`config.mk`:
```
export PLATFORM = ihp-sg13g2
export DESIGN_NAME = signed_seq_divider
export DESIGN_NICKNAME = d
export VERILOG_FILES = /design/src/rtl/signed_seq_divider.sv
export SDC_FILE = /design/constraint.sdc
export NUM_CORES = 1
export LEC_CHECK = 0
export BUFFER_PORTS_ARGS = -buffer_cell sg13g2_buf_2
export CAP_MARGIN = 20
export CORE_ASPECT_RATIO = 0.6
export CORE_UTILIZATION = 45
export DETAILED_ROUTE_END_ITERATION = 10
export MAX_ROUTING_LAYER = Metal4
export PLACE_DENSITY_LB_ADDON = 0.25
export SYNTH_ARGS = -nofsm -noshare
export SYNTH_HDL_FRONTEND = slang
export SYNTH_SLANG_ARGS = --single-unit
export TNS_END_PERCENT = 100
```
`constraint.sdc`:
```
create_clock -name i_clk -period 0.9 [get_ports i_clk]
set_input_delay 0.09 -clock i_clk [delete_from_list [all_inputs] [get_ports i_clk]]
set_output_delay 0.09 -clock i_clk [all_outputs]
set_load 0.03 [all_outputs]
```
`src/rtl/signed_seq_divider.sv`:
```
// signed_seq_divider
//   Sequential signed integer divider. Restoring division on operand
//   magnitudes, one quotient bit per cycle, followed by a sign-fix cycle
//   that registers the signed results and the exception flags.
//
// Ports
//   i_clk          rising-edge clock
//   i_rst          synchronous, active-high reset
//   i_start        request, sampled only while idle
//   i_dividend     signed dividend, captured on the accepted start edge
//   i_divisor      signed divisor, captured on the accepted start edge
//   o_busy         high in every state except IDLE
//   o_done         one-cycle pulse; results valid from this cycle on
//   o_quotient     signed quotient, truncated toward zero
//   o_remainder    signed remainder, sign follows the dividend
//   o_overflow     set for MIN / -1
//   o_div_by_zero  set when the divisor was zero
module signed_seq_divider #(
    parameter int WIDTH = 4
) (
    input  logic             i_clk,
    input  logic             i_rst,
    input  logic             i_start,
    input  logic [WIDTH-1:0] i_dividend,
    input  logic [WIDTH-1:0] i_divisor,
    output logic             o_busy,
    output logic             o_done,
    output logic [WIDTH-1:0] o_quotient,
    output logic [WIDTH-1:0] o_remainder,
    output logic             o_overflow,
    output logic             o_div_by_zero
);

    localparam int CW = $clog2(WIDTH + 1);

    typedef enum logic [1:0] {
        S_IDLE,
        S_ITER,
        S_FIX,
        S_DONE
    } state_t;

    state_t           state_q, state_d;
    logic [CW-1:0]    cnt_q, cnt_d;
    // Magnitudes never exceed 2^(WIDTH-1), so WIDTH bits hold them exactly
    // (including |MIN|); the (WIDTH+1)-bit partial remainder exists only as
    // the shifted working value a_sh, since a settled remainder is below D.
    logic [WIDTH-1:0] a_q, a_d;
    logic [WIDTH-1:0] q_q, q_d;
    logic [WIDTH-1:0] d_q, d_d;
    logic             neg_quo_q, neg_quo_d;
    logic             neg_rem_q, neg_rem_d;
    logic             dbz_q, dbz_d;
    logic [WIDTH-1:0] quo_q, quo_d;
    logic [WIDTH-1:0] rem_q, rem_d;
    logic             ovf_q, ovf_d;
    logic             dbz_flag_q, dbz_flag_d;

    logic [WIDTH:0]   a_sh;
    logic [WIDTH-1:0] dn_mag;
    logic [WIDTH-1:0] dv_mag;

    always_comb begin
        state_d    = state_q;
        cnt_d      = cnt_q;
        a_d        = a_q;
        q_d        = q_q;
        d_d        = d_q;
        neg_quo_d  = neg_quo_q;
        neg_rem_d  = neg_rem_q;
        dbz_d      = dbz_q;
        quo_d      = quo_q;
        rem_d      = rem_q;
        ovf_d      = ovf_q;
        dbz_flag_d = dbz_flag_q;

        a_sh   = {a_q, q_q[WIDTH-1]};
        dn_mag = i_dividend[WIDTH-1] ? -i_dividend : i_dividend;
        dv_mag = i_divisor[WIDTH-1]  ? -i_divisor  : i_divisor;

        case (state_q)
            S_IDLE: begin
                if (i_start) begin
                    neg_quo_d = i_dividend[WIDTH-1] ^ i_divisor[WIDTH-1];
                    neg_rem_d = i_dividend[WIDTH-1];
                    q_d       = dn_mag;
                    d_d       = dv_mag;
                    a_d       = '0;
                    cnt_d     = CW'(WIDTH);
                    dbz_d     = (i_divisor == '0);
                    state_d   = (i_divisor == '0) ? S_FIX : S_ITER;
                end
            end
            S_ITER: begin
                if (a_sh >= {1'b0, d_q}) begin
                    a_d = a_sh[WIDTH-1:0] - d_q;
                    q_d = {q_q[WIDTH-2:0], 1'b1};
                end else begin
                    a_d = a_sh[WIDTH-1:0];
                    q_d = {q_q[WIDTH-2:0], 1'b0};
                end
                cnt_d = cnt_q - 1'b1;
                if (cnt_q == CW'(1)) begin
                    state_d = S_FIX;
                end
            end
            S_FIX: begin
                if (dbz_q) begin
                    // ITER was skipped, so Q still holds |dividend| and the
                    // dividend is rebuilt from it with the saved sign.
                    quo_d      = '1;
                    rem_d      = neg_rem_q ? -q_q : q_q;
                    ovf_d      = 1'b0;
                    dbz_flag_d = 1'b1;
                end else begin
                    quo_d      = neg_quo_q ? -q_q : q_q;
                    rem_d      = neg_rem_q ? -a_q : a_q;
                    // A positive quotient with the top bit set only arises
                    // from MIN / -1; the raw magnitude already wraps to MIN.
                    ovf_d      = ~neg_quo_q & q_q[WIDTH-1];
                    dbz_flag_d = 1'b0;
                end
                state_d = S_DONE;
            end
            S_DONE: begin
                state_d = S_IDLE;
            end
            default: begin
                state_d = S_IDLE;
            end
        endcase
    end

    always_ff @(posedge i_clk) begin
        if (i_rst) begin
            state_q    <= S_IDLE;
            cnt_q      <= '0;
            a_q        <= '0;
            q_q        <= '0;
            d_q        <= '0;
            neg_quo_q  <= 1'b0;
            neg_rem_q  <= 1'b0;
            dbz_q      <= 1'b0;
            quo_q      <= '0;
            rem_q      <= '0;
            ovf_q      <= 1'b0;
            dbz_flag_q <= 1'b0;
        end else begin
            state_q    <= state_d;
            cnt_q      <= cnt_d;
            a_q        <= a_d;
            q_q        <= q_d;
            d_q        <= d_d;
            neg_quo_q  <= neg_quo_d;
            neg_rem_q  <= neg_rem_d;
            dbz_q      <= dbz_d;
            quo_q      <= quo_d;
            rem_q      <= rem_d;
            ovf_q      <= ovf_d;
            dbz_flag_q <= dbz_flag_d;
        end
    end

    assign o_busy        = (state_q != S_IDLE);
    assign o_done        = (state_q == S_DONE);
    assign o_quotient    = quo_q;
    assign o_remainder   = rem_q;
    assign o_overflow    = ovf_q;
    assign o_div_by_zero = dbz_flag_q;

endmodule

```
==> results of run 1 <==
[layout make-up]
cell class / instances / area, µm²
fill: 404 / 2560
multi-input combinational: 182 / 1870
sequential: 30 / 1480
timing repair buffer: 95 / 820
tie: 30 / 218
clock buffer: 14 / 167
inverter: 10 / 59.9
clock inverter: 2 / 10.9
[where the power goes]
part	internal (W)	switching [W]	total (W)
clock	0.000434	0.000361	0.000795
sequential	0.00197	0.0000685	0.00204
combinational	0.000398	0.000447	0.000845
[placed cells by master, fill, tap and decap left out, types with 2 or more instances in the layout]
cell / count
nor3_1: 16
nor4_1: 2
nand2b_1: 7
nor2_1: 25
nand3_1: 4
buf_1: 63
nand2_1: 24
a221oi_1: 5
or3_1: 2
inv_1: 11
nor2_2: 5
buf_8: 4
nor4_2: 2
dfrbpq_1: 22
xor2_1: 3
a21oi_2: 3
buf_4: 10
nand2b_2: 5
or2_1: 4
buf_2: 32
a21oi_1: 18
xnor2_1: 10
nand4_1: 5
tiehi: 30
nor2b_1: 3
nand3b_1: 2
and2_1: 4
a22oi_1: 6
nor2b_2: 5
dfrbpq_2: 8
o21ai_1: 11
a21o_1: 4
[worst max-delay path, cell delays in order, from the launching register on]
cell	delay (ps)
dfrbpq_2	210
buf_2	90
a221oi_1	120
buf_1	100
o21ai_1	100
nand4_1	130
a21oi_1	90
[state kept, by name, indices dropped and copies added, names as in the netlist, 2 cells and up]
register and count:
a_q 4, d_q 4, o_quotient 4, o_remainder 4, q_q 4, cnt_q 3, state_q 2
[layer usage]
layer   up-vias  routed length (µm)
Metal1     1052                   -
Metal2      889                3540
Metal3       44                3470
Metal4        0                 167
Metal5        -                   0
[worst max-delay path by stage]
stage / from / to / slack, ps
final: a_q[1]$_SDFFE_PP0P_ / a_q[3]$_SDFFE_PP0P_ / -70
after global routing: a_q[1]$_SDFFE_PP0P_ / a_q[3]$_SDFFE_PP0P_ / -150
after CTS: a_q[0]$_SDFFE_PP0P_ / a_q[3]$_SDFFE_PP0P_ / -60
after detailed placement: q_q[3]$_SDFFE_PP0P_ / a_q[3]$_SDFFE_PP0P_ / -120
after global placement: q_q[3]$_SDFFE_PP0P_ / a_q[3]$_SDFFE_PP0P_ / -60
after floorplan: q_q[3]$_SDFFE_PP0P_ / a_q[3]$_SDFFE_PP0P_ / -50
[repair_timing]
action,in CTS,in global routing
endpoints found under the setup margin,14,20
setup buffers,10,3
gates resized for setup,8,24
pin swaps,10,12
[metrics by stage]
step | cells | area [µm²]
after floorplan | 262 | 3640
after global placement | 334 | 4230
after detailed placement | 334 | 4230
after CTS | 360 | 4510
after global routing | 363 | 4630
final | 363 | 4630
[logic make-up (layout without fill, tap and decap cells)]
| family | count (synthesis) | after routing | share of synthesized area (%) |
|---|---|---|---|
| AO/OA/AOI/OAI | 47 | 47 | 14.5 |
| multiplexers | 2 | 2 | 1.64 |
| buffers and inverters | 20 | 121 | 4.35 |
| XOR/XNOR | 13 | 13 | 5.52 |
| AND/OR/NAND/NOR | 120 | 120 | 30.8 |
| flip-flops | 30 | 30 | 43.0 |
| other | 1 | 30 | 0.212 |
==> impl_results.md, run 1 <==
* F_max at between 1 and 1.5 GHz
* Worst-path clk slew at 50 ps
* Grt ovf at 0
* Initial antenna violation count at 0
* Fraction of layout cells with a size suffix above 1 at a little over a fifth
* Top cell type's share of synthesized area at a little over two fifths
* # IOs at 23
* Peak fanout along the critical path at 5
* CTS root buf: buf_4
* Site Rows at 17
* Initial DRC Count at 131
* Via density at approximately 5.5
* Die Area at around 0.015 mm²
* Post-synthesis register bit count at 30
* Maximum root-to-sink buffer count at 2
* FF-to-FF Start: a_q[1]$_SDFFE_PP0P_
* Worst setup margin at -74.1 ps
* Worst EP arrival at roughly 1100 ps
* Required time of the worst setup path at just over 1000 ps
* Area contributors post-synth: dfrbpq_1 43%, nor2_1 6.2%, nand2_1 5.1%
* Most instantiated library cell after synthesis: dfrbpq_1
* Metal2 GRT Util at 15.8%
* Fin crit period at 974 ps
* Post-Syn Area at roughly 0.0034 mm²
* Synthesized area per cell at around 15 µm²
* Post-route core utilization at between 60% and 70%
* CORE AREA at between 0.007 and 0.008 mm²
* Tot Pwr at 0.00368 W
* Worst Hold Depth at 2
* Tap cell count at 0
* Worst rel slew slack at between 90% and 100%
* Metal4 Use GR at less than 1%
* First-pass GRT wire length at 11.7 mm
* Worst clock skew at between 10 and 15 ps
* Area Overhead vs Synth at 35.3%
* Port Buffers at 22
* Worst reg2reg path depth at 6
* Sequential share of the synthesized area at a little over two fifths
* Sink Count at 30
* DRT Pass-1 Iters at 4
* Min Hold Slack at 47.8 ps
* Routed length per instance at 19.8 µm
* Post-synth cell types at 35
* Routed Antenna Nets at 0
* P_leak at about 180 nW
* Final #Nets at approximately 370
* Synthesis Warnings at 1
* Max-fanout violation count at 0
* R2r endpoint: a_q[3]$_SDFFE_PP0P_
* Via count at about 2000
* Ys flop type: dfrbpq_1
* Insertion delay to the later sink of the worst-skew pair at roughly 230 ps
* Min-delay src: i_rst
* Total GRT Usage at under 10%
* Transition time of the tightest slew-check pin at about 230 ps
* Period utilization at 108%
* Largest area contributor in the netlist: dfrbpq_1
* Num CTS Buffers at 9
* Final setup viols at 7
* Setup_tns at -196 ps
* Final GP Congestion at 0.592
* Hold Buf Count CTS at 0
* HPWL after DPL at 5.53 mm
* GR peak layer: Metal2
* Worst hold path type: primary input to flop
* WHS Endpoint: q_q[0]$_SDFFE_PP0P_
* CP startpoint kind: flop
* Top cells by count, synth: 30 x dfrbpq_1, 29 x nor2_1, 24 x nand2_1
* Status: finished with violations
* Internal reg-to-reg setup slack at -70 ps
* Metal3 Use GR at between 10% and 20%
* Place WS at -120 ps
* Routed WL at between 7 and 8 mm
* Endpoint type of the worst setup path: flop
* Die Y at between 100 and 150 µm
* DRC at 0
* Pin count of the biggest net entering global routing at 9
* Htree depth at 3
* Post-Syn Instances at roughly 230
* Failing checks: negative setup slack
* Initial Util at 47.6%
* Vias in the first global route at around 2100
* Hold Vio Cnt, Final at 0
* Slew Limit Fails at 0
* CTS tree: done
* RSZ-0062 raised after global routing: yes
* PwrDens at 795 mW/mm²
* Die width at between 100 and 150 µm
* WS Path Type: flop to flop
* Worst vdd ir at 7280 µV
* Maxcap violations at 0
* Diode count at 0
Power figures use the tool's default switching activity.
==> run 2: changes to the inputs <==
PLACE_DENSITY = 0.66   (was default)
PLACE_DENSITY_LB_ADDON = default   (was 0.25)
==> impl_results.md, run 2 (same netlist as run 1, synthesis figures left out) <==
* Worst hold path type: primary input to flop (unchanged)
* Slew Limit Fails at 0 (unchanged)
* Via count at 1998 (was 1985)
* Worst-path clk slew at 40 ps (was 50 ps)
* Routed WL at 7.28 mm (was 7.18 mm)
* Peak fanout along the critical path at 5 (unchanged)
* Max-fanout violation count at 0 (unchanged)
* Cell Area, Placed at 0.00422 mm² (was 0.00423 mm²)
* R2r endpoint: a_q[0]$_SDFFE_PP0P_ (was a_q[3]$_SDFFE_PP0P_)
* CTS tree: done (unchanged)
* Setup_tns at -402 ps (was -196 ps)
* PwrDens at 799 mW/mm² (was 795 mW/mm²)
* F_max at 1.03 GHz (about the same)
* Total GRT Usage at 9.35% (was 9.44%)
* Endpoint type of the worst setup path: flop (unchanged)
* Worst reg2reg path depth at 6 (unchanged)
* Final Cell Area at 0.00465 mm² (was 0.00463 mm²)
* Period utilization at 108% (about the same)
* Internal reg-to-reg setup slack at -80 ps (was -70 ps)
* Port Buffers at 22 (unchanged)
* Placed cells at 330 (was 334)
* Routed length per instance at 20.3 µm (was 19.8 µm)
* CORE AREA at 0.00719 mm² (unchanged)
* Via density at 5.57 (was 5.47)
* Tap cell count at 0 (unchanged)
* Non-Filler Instances at 359 (was 363)
* Crit path capture: a_q[0]$_SDFFE_PP0P_ (was a_q[3]$_SDFFE_PP0P_)
* Worst vdd ir at 8620 µV (was 7280 µV)
* DRC at 0 (unchanged)
* Routed Antenna Nets at 0 (unchanged)
* Grt ovf at 0 (unchanged)
* Fraction of layout cells with a size suffix above 1 at 22.0% (was 21.5%)
* Final setup viols at 7 (unchanged)
* Maxcap violations at 0 (unchanged)
* P_leak at 183 nW (was 179 nW)
* DRT Pass-1 Iters at 4 (unchanged)
* Most common cell after layout, fill and taps aside: buf_1 (unchanged)
* Pin count of the biggest net entering global routing at 9 (unchanged)
* Final #Nets at 365 (was 369)
* Insertion delay to the later sink of the worst-skew pair at 230 ps (about the same)
* Status: finished with violations (unchanged)
* Failing checks: negative setup slack (unchanged)
* Diode count at 0 (unchanged)
* WP depth at 6 (unchanged)
* Worst rel slew slack at 90.7% (was 91.0%)
* Die Area at 0.0151 mm² (unchanged)
* Most frequent CP cell: a21oi_2
* Vias in the first global route at 2032 (was 2098)
* RSZ-0062 raised after global routing: yes (unchanged)
* Required time of the worst setup path at 1010 ps (about the same)
* WS Path Type: flop to flop (unchanged)
* Die Y at 103 µm (unchanged)
* First-pass GRT wire length at 11.5 mm (was 11.7 mm)
* Final GP Congestion at 0.607 (was 0.592)
* Crit path cell chain: nand2b_2 > buf_2 > a21oi_2 > a21oi_2 > a21o_1 > nand3_1 (was buf_2 > a221oi_1 > buf_1 > o21ai_1 > nand4_1 > a21oi_1)
* Htree depth at 3 (unchanged)
* Transition time of the tightest slew-check pin at 234 ps (was 226 ps)
* Place WS at -82.0 ps (was -120 ps)
* Crit path max-delay family: compound AO/OA/AOI/OAI gates (unchanged)
* Worst path max stage delay at 180 ps (was 210 ps)
* Fin crit period at 975 ps (was 974 ps)
* Worst clock skew at 8.47 ps (was 14.2 ps)
* Maximum root-to-sink buffer count at 2 (unchanged)
* FF-to-FF Start: q_q[3]$_SDFFE_PP0P_ (was a_q[1]$_SDFFE_PP0P_)
* CP startpoint kind: flop (unchanged)
* HPWL after DPL at 5.41 mm (was 5.53 mm)
* Site Rows at 17 (unchanged)
* # IOs at 23 (unchanged)
* Worst setup margin at -75.3 ps (was -74.1 ps)
* Worst Setup SP: q_q[3]$_SDFFE_PP0P_ (was a_q[1]$_SDFFE_PP0P_)
* Slowest CP cell: dfrbpq_2 (unchanged)
* CTS root buf: buf_4 (unchanged)
* Worst EP arrival at 1080 ps (about the same)
* Crit path buf inv count at 1 (was 2)
* Area Overhead vs Synth at 35.9% (was 35.3%)
* Num CTS Buffers at 9 (unchanged)
* Sink Count at 30 (unchanged)
* Initial Util at 47.6% (unchanged)
* Leading cell types in the layout, fill and taps excluded: 53 x buf_1, 34 x buf_2, 30 x tiehi (was 63 x buf_1, 32 x buf_2, 30 x tiehi)
* Hold Vio Cnt, Final at 0 (unchanged)
* Die width at 148 µm (unchanged)
* Initial antenna violation count at 0 (unchanged)
* Initial DRC Count at 148 (was 131)
run 2: cell count changes in the layout (fill, tap and decap cells not counted), sizes merged:
cell	previous run	this run
buf	109	105
run 2: report_power, final:
group | switching (W) | internal [W] | total, W
logic | 0.000452 | 0.000423 | 0.000875
registers | 0.0000714 | 0.00197 | 0.00204
clock network | 0.000363 | 0.000434 | 0.000797
run 2: worst min path at each step:
stage	from	end	slack [ps]	cells after the start
3_3_place_gp	o_remainder[3]$_SDFFE_PP0P_	o_remainder[3]$_SDFFE_PP0P_	280	2
3_5_place_dp	o_remainder[3]$_SDFFE_PP0P_	o_remainder[3]$_SDFFE_PP0P_	290	2
5_1_grt	i_divisor[0]	d_q[0]$_SDFFE_PP0P_	60	3
2_1_floorplan	i_divisor[0]	d_q[0]$_SDFFE_PP0P_	200	2
6_report	i_divisor[0]	d_q[0]$_SDFFE_PP0P_	70	3
4_1_cts	i_dividend[3]	neg_rem_q$_SDFFE_PP0P_	50	3
run 2: routing by layer:
metal	wire length, µm	share of wire, %	global-route usage, %	vias to the layer above
Metal1	-	-	-	1043
Metal4	171	2.4	0	0
Metal2	3540	49	15.0	910
Metal5	0	0	-	-
Metal3	3560	49	12.2	45
run 2: cell type report:
type / instances / area (µm²)
flip-flops and latches: 30 / 1480
tie cells: 30 / 218
repair buffers: 91 / 851
multi-input cells: 182 / 1870
inverters: 10 / 56.2
clock inverters: 2 / 10.9
fillers: 388 / 2540
clock buffers: 14 / 167
run 2: worst reg2reg max path: stages (launching register included):
cell and delay (ps):
dfrbpq_2 180, nand2b_2 120, buf_2 100, a21oi_2 140
a21oi_2 140, a21o_1 130, nand3_1 40
run 2: metrics by stage:
step | total power [W] | hold slack, ps | util, %
floorplan | 0.00250 | 196 | -
global placement | 0.00279 | 284 | 58.7
detailed placement | 0.00280 | 288 | 58.7
CTS | 0.00364 | 49.8 | 62.6
global route | 0.00390 | 63.0 | 64.7
finish | 0.00371 | 67.5 | 64.7
run 2: repair_timing:
action,in CTS,in global routing
endpoints found under the setup margin,14,24
hold buffers,0,0
pin swaps,16,13
setup buffers,8,5
resized for setup,9,23
==> run 3: changes to the inputs <==
BUFFER_PORTS_ARGS = -buffer_cell sg13g2_buf_4   (was -buffer_cell sg13g2_buf_2)
==> impl_results.md, run 3 (same netlist as run 1, synthesis figures left out) <==
* Peak fanout along the critical path at 4 (was 5)
* Worst clock skew at 7.54 ps (was 8.47 ps)
* P_leak at 183 nW (about the same)
* Total GRT Usage at 9.25% (was 9.35%)
* Status: finished with violations (unchanged)
* P_sw at 0.000855 W (was 0.000887 W)
* # IOs at 23 (unchanged)
* Comb pwr share at 22.9% (was 23.6%)
* Site Rows at 17 (unchanged)
* Area Overhead vs Synth at 35.3% (was 35.9%)
* Max-fanout violation count at 0 (unchanged)
* Routed WL at 6.87 mm (was 7.28 mm)
* Worst Setup SP: q_q[3]$_SDFFE_PP0P_ (unchanged)
* Slew Limit Fails at 0 (unchanged)
* Insertion delay to the later sink of the worst-skew pair at 230 ps (about the same)
* Pin count of the biggest net entering global routing at 9 (unchanged)
* Post-route core utilization at 64.4% (was 64.7%)
* DRT Pass-1 Iters at 4 (unchanged)
* Worst-path clk slew at 40 ps (about the same)
* Internal reg-to-reg setup slack at -110 ps (was -80 ps)
* Grt ovf at 0 (unchanged)
* Tot Pwr at 0.00367 W (was 0.00371 W)
* Required time of the worst setup path at 1000 ps (was 1010 ps)
* Worst vdd ir at 12700 µV (was 8620 µV)
* Switching part of the total power at 23.3% (was 23.9%)
* Die Y at 103 µm (unchanged)
* Worst hold path type: primary input to flop (unchanged)
* Crit path capture: a_q[3]$_SDFFE_PP0P_ (was a_q[0]$_SDFFE_PP0P_)
* Die Area at 0.0151 mm² (unchanged)
* Fillers at 394 (was 388)
* Htree depth at 3 (unchanged)
* Fraction of layout cells with a size suffix above 1 at 21.0% (was 22.0%)
* Initial antenna violation count at 0 (unchanged)
* Period utilization at 112% (was 108%)
* Vias in the first global route at 2063 (was 2032)
* Final #Nets at 354 (was 365)
* Num CTS Buffers at 9 (unchanged)
* Most common cell after layout, fill and taps aside: buf_1 (unchanged)
* R2r endpoint: a_q[3]$_SDFFE_PP0P_ (was a_q[0]$_SDFFE_PP0P_)
* CTS root buf: buf_4 (unchanged)
* WS Path Type: flop to flop (unchanged)
* Worst setup margin at -108 ps (was -75.3 ps)
* Die width at 148 µm (unchanged)
* Worst EP arrival at 1100 ps (was 1080 ps)
* Diode count at 0 (unchanged)
* First-pass GRT wire length at 11.4 mm (was 11.5 mm)
* CTS tree: done (unchanged)
* Hold Vio Cnt, Final at 0 (unchanged)
* Maxcap violations at 0 (unchanged)
* Multi-input gate area at 0.00183 mm² (was 0.00187 mm²)
* Failing checks: negative setup slack (unchanged)
* Transition time of the tightest slew-check pin at 252 ps (was 234 ps)
* CORE AREA at 0.00719 mm² (unchanged)
* CP startpoint kind: flop (unchanged)
* Reg power frac at 55.4% (was 55.0%)
* Final setup viols at 8 (was 7)
* F_max at 0.992 GHz (was 1.03 GHz)
* Worst reg2reg path depth at 5 (was 6)
* Register Area at 0.00148 mm² (unchanged)
* RSZ-0062 raised after global routing: yes (unchanged)
* Final GP Congestion at 0.608 (was 0.607)
* Endpoint type of the worst setup path: flop (unchanged)
* Clock share of power at 21.6% (was 21.5%)
* Tap cell count at 0 (unchanged)
* Initial DRC Count at 93 (was 148)
* DRC at 0 (unchanged)
* Hold Buf Count CTS at 0 (unchanged)
* Routed length per instance at 19.7 µm (was 20.3 µm)
* Fin crit period at 1010 ps (was 975 ps)
* Initial Util at 47.6% (unchanged)
* HPWL after DPL at 5.33 mm (was 5.41 mm)
* FF-to-FF Start: q_q[3]$_SDFFE_PP0P_ (unchanged)
* Leading cell types in the layout, fill and taps excluded: 44 x buf_1, 31 x buf_4, 30 x tiehi (was 53 x buf_1, 34 x buf_2, 30 x tiehi)
* Maximum root-to-sink buffer count at 2 (unchanged)
* Sink Count at 30 (unchanged)
* Routed Antenna Nets at 0 (unchanged)
* Via count at 1924 (was 1998)
* Port Buffers at 22 (unchanged)
* Internal power at 0.00282 W (was 0.00283 W)
* Worst rel slew slack at 89.9% (was 90.7%)
* Via density at 5.53 (was 5.57)
* PwrDens at 793 mW/mm² (was 799 mW/mm²)
[run 3: power by group through the flow]
stage	registers (W)	clock network (W)	logic, W
floorplan	0.00207	0	0.000431
global placement	0.00205	0	0.000757
detailed placement	0.00205	0	0.000762
CTS	0.00203	0.000815	0.000772
global route	0.00205	0.000894	0.000927
finish	0.00204	0.000794	0.000842
[run 3: final cells by class]
type | instances | share of cell area, %
Multi-Input combinational cell | 182 | 39.6
Inverter | 10 | 1.22
Timing Repair Buffer | 80 | 18.6
Clock inverter | 2 | 0.235
Clock buffer | 14 | 3.61
Sequential cell | 30 | 32.0
Tie cell | 30 | 4.70
[run 3: metrics by stage]
step	area (µm²)	hold WS, ps	instances	setup TNS [ps]	worst slack (ps)
after global placement	4320	257	331	-121	-34.5
after detailed placement	4320	258	331	-253	-87.1
after global routing	4630	17.9	348	-1360	-161
final	4630	24.4	348	-324	-108
after CTS	4520	21.8	347	-274	-77.6
after floorplan	3640	196	262	-53.0	-53.0
[run 3: worst max-delay path: stages (launching register included)]
cell and delay (ps):
dfrbpq_2 190, nand2b_2 120, a221oi_1 250, nand3b_1 140, nand4_1 90, a21oi_1 90
[run 3: worst min path at each step]
stage	start	to	slack, ps	depth (start not counted)
6_report	i_rst	q_q[0]$_SDFFE_PP0P_	20	2
5_1_grt	i_rst	q_q[0]$_SDFFE_PP0P_	20	2
4_1_cts	i_rst	q_q[0]$_SDFFE_PP0P_	20	2
3_5_place_dp	i_rst	q_q[0]$_SDFFE_PP0P_	260	2
3_3_place_gp	i_rst	q_q[0]$_SDFFE_PP0P_	260	2
2_1_floorplan	i_divisor[0]	d_q[0]$_SDFFE_PP0P_	200	2
[run 3: timing repair]
item	in CTS	in global routing
resized for setup	6	17
setup buffers	1	1
endpoints found under the setup margin	9	28
pin swaps	14	13
[run 3: routing by layer]
metal	vias to the layer above	track usage [%]	wire length, µm
Metal1	1026	-	-
Metal2	871	14.8	3360
Metal3	27	12.1	3440
Metal4	0	0	76
Metal5	-	-	0
